**src/rtl/counter_nbit.sv**
```systemverilog
// counter_nbit: up/down counter with a programmable terminal value,
// selectable wrap or saturate behaviour at the limits, a combinational
// terminal-count flag and a registered wrap pulse.
//
// Optional feature, selected by defining COUNTER_NBIT_OVF_STICKY_EN:
//   adds ovf_clr (input) and ovf_flag (registered output). ovf_flag
//   captures every wrap/saturation event and holds until it is cleared.
//   When the macro is undefined these ports do not exist.
//
// Parameters:
//   WIDTH    counter width in bits (2..32)
//   MAX_VAL  terminal/modulo value (1..2**WIDTH-1). The default of all
//            ones equals 2**WIDTH-1 and stays exact at WIDTH=32.
//   SAT_MODE 0 = wrap at the limits, 1 = hold at the limits
module counter_nbit #(
  parameter int unsigned      WIDTH    = 8,
  parameter logic [WIDTH-1:0] MAX_VAL  = {WIDTH{1'b1}},
  parameter bit               SAT_MODE = 1'b0
) (
  input  logic             clk,
  input  logic             reset,
  input  logic             en,
  input  logic             up_dn,
  input  logic             load,
  input  logic [WIDTH-1:0] load_data,
`ifdef COUNTER_NBIT_OVF_STICKY_EN
  input  logic             ovf_clr,
  output logic             ovf_flag,
`endif
  output logic [WIDTH-1:0] count,
  output logic             tc,
  output logic             wrap
);

  localparam logic [WIDTH-1:0] ZERO = '0;
  localparam logic [WIDTH-1:0] ONE  = WIDTH'(1);

  logic [WIDTH-1:0] count_next;
  logic             wrap_next;
  logic             at_limit;

  // Terminal count follows up_dn directly so a direction change in the
  // same cycle is reflected before the edge.
  assign at_limit = up_dn ? (count == MAX_VAL) : (count == ZERO);
  assign tc       = at_limit;

  // Next-state selection: load beats enable, enable beats hold. A step
  // taken while at the limit either wraps or holds, and flags a wrap event.
  always_comb begin
    count_next = count;
    wrap_next  = 1'b0;
    if (load) begin
      // Clamp out-of-range load values so count never exceeds MAX_VAL.
      count_next = (load_data > MAX_VAL) ? MAX_VAL : load_data;
    end else if (en) begin
      if (at_limit) begin
        wrap_next = 1'b1;
        if (SAT_MODE) begin
          count_next = count;
        end else begin
          count_next = up_dn ? ZERO : MAX_VAL;
        end
      end else begin
        count_next = up_dn ? (count + ONE) : (count - ONE);
      end
    end
  end

  // Counter and wrap pulse registers; reset clears both immediately.
  always_ff @(posedge clk or posedge reset) begin
    if (reset) begin
      count <= ZERO;
      wrap  <= 1'b0;
    end else begin
      count <= count_next;
      wrap  <= wrap_next;
    end
  end

`ifdef COUNTER_NBIT_OVF_STICKY_EN
  // Sticky overflow: a new event on the same edge as a clear wins.
  always_ff @(posedge clk or posedge reset) begin
    if (reset) begin
      ovf_flag <= 1'b0;
    end else begin
      ovf_flag <= wrap_next | (ovf_flag & ~ovf_clr);
    end
  end
`endif

endmodule

```
**config.mk**
```make
export PLATFORM = ihp-sg13g2
export DESIGN_NAME = counter_nbit
export DESIGN_NICKNAME = d
export VERILOG_FILES = /design/src/rtl/counter_nbit.sv
export SDC_FILE = /design/constraint.sdc
export NUM_CORES = 1
export LEC_CHECK = 0
export ABC_AREA = 0
export BUFFER_PORTS_ARGS = -buffer_cell sg13g2_buf_4
export CORE_AREA = 20 20 83 86
export CTS_CLUSTER_SIZE = 5
export DETAILED_ROUTE_END_ITERATION = 12
export DIE_AREA = 0 0 103 106
export GPL_TIMING_DRIVEN = 0
export MAX_ROUTING_LAYER = Metal4
export RECOVER_POWER = 100
export SLEW_MARGIN = 15
export SYNTH_ARGS = -nofsm -noshare
export SYNTH_HDL_FRONTEND = slang
export SYNTH_SLANG_ARGS = --single-unit
```
**constraint.sdc**
```tcl
create_clock -name clk -period 2.31 [get_ports clk]
set_input_delay 0.3465 -clock clk [delete_from_list [all_inputs] [get_ports clk]]
set_output_delay 0.3465 -clock clk [all_outputs]
set_load 0.01 [all_outputs]
```
After elaboration in Yosys (flattened, before gate mapping)
Index checks and enable logic that the tools add are counted.

word-level totals
  bits in registers = 9
  output and inout bits = 10
  logic and storage cells = 16
  bits of input ports = 13

operators by class
  add/sub/neg operators = 2
  multiplexer cells = 9
  reductions and logical operators = 2
  equality and inequality tests = 1

operators by type and width
  cell                 number
  $mux 8               5
  $add 8x1->8 const B  1
  $eq 8x8->1 const B   1
  $logic_not 8->1      1
  $sub 8x1->8 const B  1
  $mux 1               4
  $reduce_bool 2->1    1

Depth between registers and ports, before layout
Gate-level depths: netlist of the first run.

  word-level depth = 5
  mapped depth = 5
  depth with buffers taken out = 4

Least setup slack after synthesis of the first run
OpenSTA, ideal clock, no wires.

  path type = input -> output
  start = in up_dn
  end = out tc
  stages on the path = 5
  path buffers = 1
  arrival = 0.827 ns
  slack = 1.137 ns
  data required time = 1.964 ns
  cells stage by stage = and4_2 buf_4 and2_1 a22oi_1 inv_1

between the ends
  longest elaborated chain between the ends = 1

RTL lines
  element          RTL line  RTL
  start, declared  23        input logic up_dn,
  $mux 1           44        assign at_limit = up_dn ? (count == MAX_VAL) : (count == ZERO);
  end, declared    31        output logic tc,

Every way passes these cells.

Worst setup path in the final report of the first run
  start = reg count[0]
  end = out tc

between the ends
  longest elaborated chain between the ends = 2
  elaborated cells between the ends (all ways) = 3
  classes of those cells = 1 x eq/ne; 1 x mux; 1 x reduce/logical

RTL lines
  element                                               RTL line  RTL
  start, declared                                       30        output logic [WIDTH-1:0] count,
  start signal, assigned                                75        count <= count_next;
  $eq 8x8->1 / $logic_not 8->1 (equally long branches)  44
  $mux 1 *                                              44

Every way passes the cells marked *; elsewhere a longest branch is shown, timed or not.

==> results of run 1 <==
[worst min-delay path: cells and delay by family]
kind	cells	cell delay (ns)
compound gates	1	0.04
simple gates	1	0.03
buf+inv	1	0.06
[cell usage after synthesis]
cell type	count	area, µm²
xnor2_1	4	58.1
nor3_1	4	36.3
nor2b_1	4	36.3
xor2_1	2	29.0
dfrbpq_1	9	441
and2_1	4	36.3
inv_1	3	16.3
nand3_1	1	9.07
mux2_1	2	36.3
and3_1	1	12.7
a22oi_1	5	54.2
nor2_1	2	14.5
nand4_1	2	21.8
nand2_1	10	72.6
o21ai_1	6	54.4
buf_4	2	29.0
nor4_2	1	21.8
or4_1	3	43.5
and4_1	2	29.0
buf_1	2	14.5
nor4_1	1	10.9
and4_2	1	16.3
[registers in the layout, indices dropped and copies added (netlist names)]
name,flops
count,8
wrap,1
[area by class of cell]
cell class                 instances  area, µm²  area share
inverter                           3       16.3      0.0116
timing repair buffer              25        298       0.211
multi-input combinational         55        582       0.412
clock inverter                     1       5.44     0.00385
clock buffer                       3       27.2      0.0193
buffer                             4       43.5      0.0308
sequential                         9        441       0.312
[per-layer routing]
metal,routed length [µm],up-vias,global-route usage
Metal2,1400,277,0.0993
Metal4,9,0,0
Metal1,-,317,-
Metal5,0,-,-
Metal3,1080,4,0.0543
[worst max path at each step]
stage	start	endpoint	slack [ns]	cells after the start
2_1_floorplan	up_dn	tc	1.14	5
3_3_place_gp	up_dn	tc	0.93	7
3_5_place_dp	up_dn	tc	0.94	7
4_1_cts	count[3]	tc	0.85	7
5_1_grt	count[0]	tc	0.53	5
6_report	count[0]	tc	0.71	5
[where the power goes]
part / internal, mW / switching, mW
Sequential: 0.229 / 0.0158
Combinational: 0.0464 / 0.0371
Clock: 0.0272 / 0.0361
[per-stage QoR]
step | hold slack [ns] | instances | instance area (µm²) | worst slack (ns)
3_3_place_gp | 0.399 | 92 | 1400 | 0.928
5_1_grt | 0.335 | 100 | 1410 | 0.532
3_5_place_dp | 0.410 | 96 | 1430 | 0.941
2_1_floorplan | 0.380 | 71 | 1090 | 1.14
6_report | 0.341 | 100 | 1410 | 0.712
4_1_cts | 0.340 | 100 | 1460 | 0.854
[kinds of logic (layout without fill, tap and decap cells)]
family,count (synthesis),after routing,share of synthesized area
XOR/XNOR,6,6,0.0796
multiplexers,2,2,0.0332
buffers and inverters,7,36,0.0547
AND/OR/NAND/NOR,36,36,0.330
AO/OA/AOI/OAI,11,11,0.0993
flip-flops,9,9,0.403
==> reports/qor.csv, run 1 <==
metric,value,unit
portBuffers,21,
irDropWorstVdd,1140,µV
vias,598,
cp.arrival,1.25,ns
grt_max_degree,9,
setup_viol,0,
drc,0,
drive_gt1_frac,0.160,
grt.overflow.total,0,
fp-row-count,16,
seq_area_frac_synth,0.403,
tns,0,ns
required,1.96,ns
hold_path_class,primary input to flip-flop,
slowest_delay,0.44,ns
cp_top_family,simple AND/OR/NAND/NOR gates,
power.density,278,nW/µm²
reg2reg_depth,4,
hold_path_end,count[0],
clockBufferDepth,2,
fmax,626,MHz
ant_nets,0,
power,0.392,mW
reg2reg_to,count[7],
cts_made_buffers,3,
synth_area_per_cell,15.4,µm²
viasPerCell,5.98,
synth.net_count,84,
clk_latency,0.17,ns
maxSlewHeadroom,0.810,
hold_buffers,0,
cts.repair.resized,0,
worstMarginPinSlew,0.476,ns
antenna_found_initial,0,
timing_hold_violations_final,0,
end_kind,output pin,
taps,0,
drv_fanout,0,
area_growth,29.2,%
rr_startpoint,count[0],
report.final.slew_viol_count,0,
syn_inst,71,
yosysUniqueCellTypes,22,
final_util,0.375,
cp_cell_sequence,nor4_1 -> and2_1 -> a22oi_1 -> inv_1 -> buf_1,
synth_area,1090,µm²
rrSetupSlack,1.10,ns
root_buffer,buf_2,
critical_path.startpoint_type,flip-flop,
final_cell_mix,"buf_4 (12), buf_1 (11), nand2_1 (10)",
dieArea,10900,µm²
cts_setup_buffers,0,
min_period,1.60,ns
grt_pass1_vias,649,
nets,114,
die_w,103,µm
p_leak,150,nW
drt_iter0_markers,78,
slowest_stage,nor4_1,
start_util,0.290,
cts_max_level,1,
pin_count,23,
crit_type,flip-flop to output pin,
ys_warn_count,1,
cts.clk_slew.worst_paths,0.06,ns
fp.dieH,106,µm
mostFrequentLayoutCell,buf_4,
grt_usage,0.0516,
cts_tree,built,
drtPass1Iterations,4,
fin_skew,0.0124,ns
ys_ff_latch,9,
numClockSinks,9,
status,finished clean,
worstHoldPathCells,3,
n_fill_cell,264,
max_cap_viol_count,0,
wl_per_cell,25.0,µm
antenna_cells,0,
grt_pass1_wl,4230,µm
place_hpwl,1980,µm
post-route-period-util,0.692,
critPathBufInv,2,
hp-start,load_data[0],
rsz0062_at_grt,false,
place_congestion,0.608,
core,3770,µm²
drt_wl_total,2500,µm
crit_path_max_fanout,7,
(Power assumes the default switching activity.)
==> inputs of run 2 (changes only) <==
Settings changed: ABC_AREA 0 to 1.
Clock period 2.31 ns to 1.4 ns, I/O delays scaled along.
==> run 2 against run 1 <==
Synthesized cell count is 32% higher. Highest routed layer unchanged. Critical endpoint is now count[7]. Worst setup slack got worse by 0.58 ns. First-iteration DRC count down 59%. Register-to-register slack got worse by 0.83 ns.
==> reports/qor.csv, run 2 <==
metric,value,unit,change
hp-start,load_data[0],,
reg2reg_depth,9,,+5
critical_path.startpoint_type,primary input,,
antenna_found_initial,0,,unchanged
synth_flop_cell,dfrbpq_1,,
rrSetupSlack,0.27,ns,-0.83 ns
ys_warn_count,1,,unchanged
clockBufferDepth,2,,unchanged
final_cell_count_no_fill,122,,+22%
max_cap_viol_count,0,,unchanged
grt_max_degree,9,,unchanged
cts_setup_buffers,0,,unchanged
min_period,1.27,ns,
grt_pass1_wl,4540,µm,+7.2%
drc,0,,unchanged
viasPerCell,5.61,,-6.2%
cts.clk_slew.worst_paths,0.06,ns,about the same
worstHoldPathCells,3,,unchanged
grt.overflow.total,0,,unchanged
mostFrequentLayoutCell,nand2_1,,
core,3770,µm²,unchanged
worstMarginPinSlew,0.352,ns,-0.124 ns
final_cell_mix,"nand2_1 (19), inv_1 (10), buf_4 (10)",,
start_util,0.333,,+0.0428
vias,684,,+14%
power_frac_seq,0.575,,-0.050
maxSlewHeadroom,0.860,,+0.0495
hold_path_class,primary input to flip-flop,,
status,finished clean,,
fin_ws,0.128,ns,-0.584 ns
synth_common_cells,"nand2_1 (19), dfrbpq_1 (9), inv_1 (9)",,
p_switching,0.190,mW,+110%
place_hpwl,2300,µm,+16%
placed_area,1580,µm²,+11%
crit_type,primary input to flip-flop,,
cts.repair.resized,0,,unchanged
drv_fanout,0,,unchanged
rsz0062_at_grt,false,,
timing_hold_violations_final,0,,unchanged
grt_use_metal2,0.0956,,-0.00368
hold_path_end,count[0],,
power,0.716,mW,+83%
synth_area,1260,µm²,+15%
reg_top3,"count (8), wrap (1)",,
rr_startpoint,count[2],,
cts_made_buffers,3,,unchanged
setup_viol,0,,unchanged
hold_ws,0.237,ns,-0.104 ns
yosysUniqueCellTypes,22,,unchanged
area_growth,25.7,%,
place_congestion,0.619,,+1.8%
nets,136,,+19%
end_kind,flip-flop,,
reg2reg_to,count[7],,
syn_inst,94,,+32%
power.density,454,nW/µm²,+64%
synth.most_common_cell,nand2_1,,
synth_area_leader_cell,dfrbpq_1,,
largest-register,count,,
seq_area_frac_synth,0.351,,-0.0518
dpl_worst_slack,0.00787,ns,-0.934 ns
multi_input_area,699,µm²,+20%
synth_top_area_frac,0.351,,-0.0518
use_metal4,0,,unchanged
synth.area.top_cells,"dfrbpq_1 (35%), nand2_1 (11%), xnor2_1 (8.1%)",,
dieArea,10900,µm²,unchanged
numClockSinks,9,,unchanged
synth.net_count,107,,+27%
power.share.switching,0.266,,+0.0389
fmax,786,MHz,
ys_ff_latch,9,,unchanged
portBuffers,21,,unchanged
root_buffer,buf_2,,
drt_iter0_markers,32,,-59%
final_util,0.418,,+0.0438
required,1.44,ns,-0.52 ns
drive_gt1_frac,0.139,,-0.0207
clk_latency,0.16,ns,about the same
report.final.slew_viol_count,0,,unchanged
pin_count,23,,unchanged
cts_max_level,1,,unchanged
n_fill_cell,254,,-3.8%
grt_pass1_vias,714,,+10%
cts_tree,built,,
irDropWorstVdd,6740,µV,+490%
cp.arrival,1.31,ns,+0.06 ns
busiest_layer,Metal2,,
grtUsagemetal3,0.0606,,+0.00625
internal_power,0.526,mW,+73%
seqCellArea,441,µm²,unchanged
dpl.cell_count,118,,+23%
tns,0,ns,unchanged
antenna_cells,0,,unchanged
taps,0,,unchanged
p_leak,143,nW,-4.8%
synth_area_per_cell,13.4,µm²,-13%
fin_skew,0.00663,ns,-0.00576 ns
wl_per_cell,23.1,µm,-7.5%
final_area,1580,µm²,+12%
grt_usage,0.0531,,+0.00149
hold_buffers,0,,unchanged
post-route-period-util,0.909,,
crit_path_max_fanout,8,,+1
ant_nets,0,,unchanged
die_w,103,µm,unchanged
p_clk_frac,0.141,,-0.021
largest_reg_flops,8,,unchanged
drtPass1Iterations,4,,unchanged
combPwrFrac,0.284,,+0.071
fp-row-count,16,,unchanged
fp.dieH,106,µm,unchanged
drt_wl_total,2820,µm,+13%
run 2: power by group through the flow:
stage / clock network, mW / registers (mW) / logic [mW]
finish: 0.101 / 0.412 / 0.204
detailed placement: 0 / 0.419 / 0.216
CTS: 0.104 / 0.414 / 0.218
global placement: 0 / 0.418 / 0.210
floorplan: 0 / 0.416 / 0.129
global route: 0.117 / 0.416 / 0.226
run 2: layout make-up:
cell class,instances,share of cell area
Multi-Input combinational cell,73,0.443
Sequential cell,9,0.279
Timing Repair Buffer,24,0.189
Inverter,10,0.0356
Buffer,2,0.0333
Clock buffer,3,0.0172
Clock inverter,1,0.00345
run 2: how the worst max path moves through the flow:
stage / to / startpoint / cells after the start / slack (ns)
finish: count[7] / up_dn / 12 / 0.13
global route: count[7] / up_dn / 10 / 0.03
CTS: count[7] / up_dn / 12 / 0.14
detailed placement: count[7] / up_dn / 12 / 0.008
global placement: count[7] / up_dn / 11 / 0.26
floorplan: count[7] / count[1] / 9 / 0.44
run 2: critical path, stage by stage:
cell	delay, ns
buf_4	0.08
buf_16	0.07
buf_1	0.18
xnor2_1	0.21
nand3_1	0.17
nand2_2	0.09
nand2_1	0.06
nand2_1	0.05
nand2_1	0.05
nand2_1	0.04
nand3_1	0.06
nand2_1	0.04
run 2: cell families after synthesis:
kind of cell	count (synthesis)	synth area share
DFF	9	0.351
buffers and inverters	12	0.0925
xor gates and xnor gates	10	0.116
AOI/OAI and AO/OA	16	0.124
and+or+nand+nor	47	0.317
run 2: metal layers:
layer   wire [µm]  share of wire
Metal5          0              0
Metal4         15         0.0053
Metal3       1250           0.44
Metal2       1550           0.55
==> inputs of run 3 (changes only) <==
Settings changed: CORE_AREA 20 20 83 86 to 22 22 85 88, DIE_AREA 0 0 103 106 to 0 0 107 110.
==> run 3 against run 2 <==
Critical path depth unchanged. Combinational power about the same. First-iteration DRC count up 50%. Fmax up 1.3%. Clock skew up 0.00085 ns. Register-to-register slack about the same. Cell area up 0.92%. Sequential share of layout area down 0.25 points. Total power up 1.4%. Via count down 0.44%. Critical path type unchanged. Largest cell class unchanged. Largest power group unchanged.
==> reports/qor.csv, run 3 (synthesized netlist as in run 2, its figures left out) <==
metric,value,unit,change
crit_type,primary input to flip-flop,,
largest_reg_flops,8,,unchanged
post-route-period-util,0.897,,-0.0115
fin_skew,0.00748,ns,+0.000849 ns
wl_per_cell,23.6,µm,+2.3%
nets,136,,unchanged
min_period,1.26,ns,-0.0162 ns
combPwrFrac,0.286,,+0.002
portBuffers,21,,unchanged
placed_area,1580,µm²,unchanged
power_frac_seq,0.570,,-0.005
drt_wl_total,2880,µm,+2.3%
crit_path_start,up_dn,,
numClockSinks,9,,unchanged
drive_gt1_frac,0.156,,+0.0164
root_buffer,buf_2,,
hold_buffers,0,,unchanged
fmax,796,MHz,+1.3%
cts.clk_slew.worst_paths,0.06,ns,about the same
fp.dieH,110,µm,+3.8%
cp.arrival,1.30,ns,about the same
antenna_found_initial,0,,unchanged
internal_power,0.530,mW,+0.81%
viasPerCell,5.58,,-0.44%
drtPass1Iterations,4,,unchanged
grt_pass1_wl,4700,µm,+3.6%
drv_fanout,0,,unchanged
cts_tree,built,,
p_leak,158,nW,+11%
crit_path_max_fanout,8,,unchanged
end_kind,flip-flop,,
wl_metal4,43,µm,+190%
core,4040,µm²,+7.1%
area_growth,26.9,%,
timing_hold_violations_final,0,,unchanged
fp-row-count,17,,+1
clk_latency,0.17,ns,about the same
cts.repair.resized,0,,unchanged
max_cap_viol_count,0,,unchanged
maxSlewHeadroom,0.864,,+0.00438
grt_usage,0.0505,,-0.00254
metal2_length,1480,µm,-4.6%
status,finished clean,,
p_switching,0.196,mW,+3.1%
reg2reg_depth,9,,unchanged
required,1.44,ns,about the same
hp-start,load_data[0],,
wl_metal3,1360,µm,+8.8%
critical_path.startpoint_type,primary input,,
ant_nets,0,,unchanged
reg_top3,"count (8), wrap (1)",,
final_cell_mix,"nand2_1 (19), buf_4 (11), inv_1 (10)",,
worstMarginPinSlew,0.341,ns,-0.0110 ns
setup_viol,0,,unchanged
rsz0062_at_grt,false,,
report.final.slew_viol_count,0,,unchanged
power.share.switching,0.270,,+0.00439
taps,0,,unchanged
rr_startpoint,count[2],,
final_util,0.394,,-0.0240
place_hpwl,2400,µm,+4.1%
dieArea,11800,µm²,+7.8%
grt.overflow.total,0,,unchanged
irDropWorstVdd,3350,µV,-50%
cts_made_buffers,3,,unchanged
drc,0,,unchanged
final_area,1590,µm²,+0.92%
worstHoldPathCells,3,,unchanged
antenna_cells,0,,unchanged
grt_max_degree,9,,unchanged
largest-register,count,,
tns,0,ns,unchanged
mostFrequentLayoutCell,nand2_1,,
pin_count,23,,unchanged
hold_ws,0.230,ns,-0.00653 ns
die_w,107,µm,+3.9%
p_clk_frac,0.145,,+0.004
cts_max_level,1,,unchanged
cts_setup_buffers,0,,unchanged
drt_iter0_markers,48,,+50%
top_layer_used,Metal4,,
power.density,456,nW/µm²,+0.50%
vias,681,,-0.44%
start_util,0.311,,-0.0220
hold_path_class,primary input to flip-flop,,
clockBufferDepth,2,,unchanged
grt_pass1_vias,729,,+2.1%
place_congestion,0.623,,+0.63%
## run 3: path summary, 6_finish.rpt
| path | endpoint | slack, ns |
|---|---|---|
| setup / recovery | count[7] | 0.14 |
| hold / removal | count[0] | 0.23 |
| setup reg to reg | count[7] | 0.26 |
| hold reg to reg | count[0] | 0.38 |
| max in group asynchronous | count[3] | 0.69 |
| min in group asynchronous | wrap | 0.40 |
## run 3: through the flow
stage,setup slack [ns],std cells,power (mW)
floorplan,0.442,94,0.545
global placement,0.229,115,0.632
detailed placement,-0.00959,118,0.639
CTS,0.161,122,0.741
global route,0.0178,122,0.766
finish,0.144,122,0.726
## run 3: final cells by class
cell class	count	area (µm²)
fill	276	2450
multi-input combinational	73	706
sequential	9	441
timing repair buffer	24	305
inverter	10	56.2
buffer	2	52.6
clock buffer	3	27.2
clock inverter	1	5.44
## run 3: critical path, stage by stage
cell     delay (ns)
buf_4          0.08
buf_16         0.07
buf_1          0.18
xnor2_1        0.18
nand3_1        0.17
nand2_2        0.09
nand2_1        0.06
nand2_1        0.05
nand2_1        0.06
nand2_1        0.04
nand3_1        0.07
nand2_1        0.04
## run 3: power groups by stage
| stage | Sequential, mW | Clock (mW) | Combinational [mW] |
|---|---|---|---|
| 2_1_floorplan | 0.416 | 0 | 0.129 |
| 3_3_place_gp | 0.420 | 0 | 0.212 |
| 3_5_place_dp | 0.422 | 0 | 0.217 |
| 4_1_cts | 0.416 | 0.106 | 0.218 |
| 5_1_grt | 0.418 | 0.114 | 0.234 |
| 6_report | 0.414 | 0.105 | 0.207 |
## run 3: routing by layer
| layer | global-route usage | up-vias |
|---|---|---|
| Metal3 | 0.0589 | 14 |
| Metal2 | 0.0903 | 293 |
| Metal1 | - | 374 |
| Metal5 | - | - |
| Metal4 | 0 | 0 |
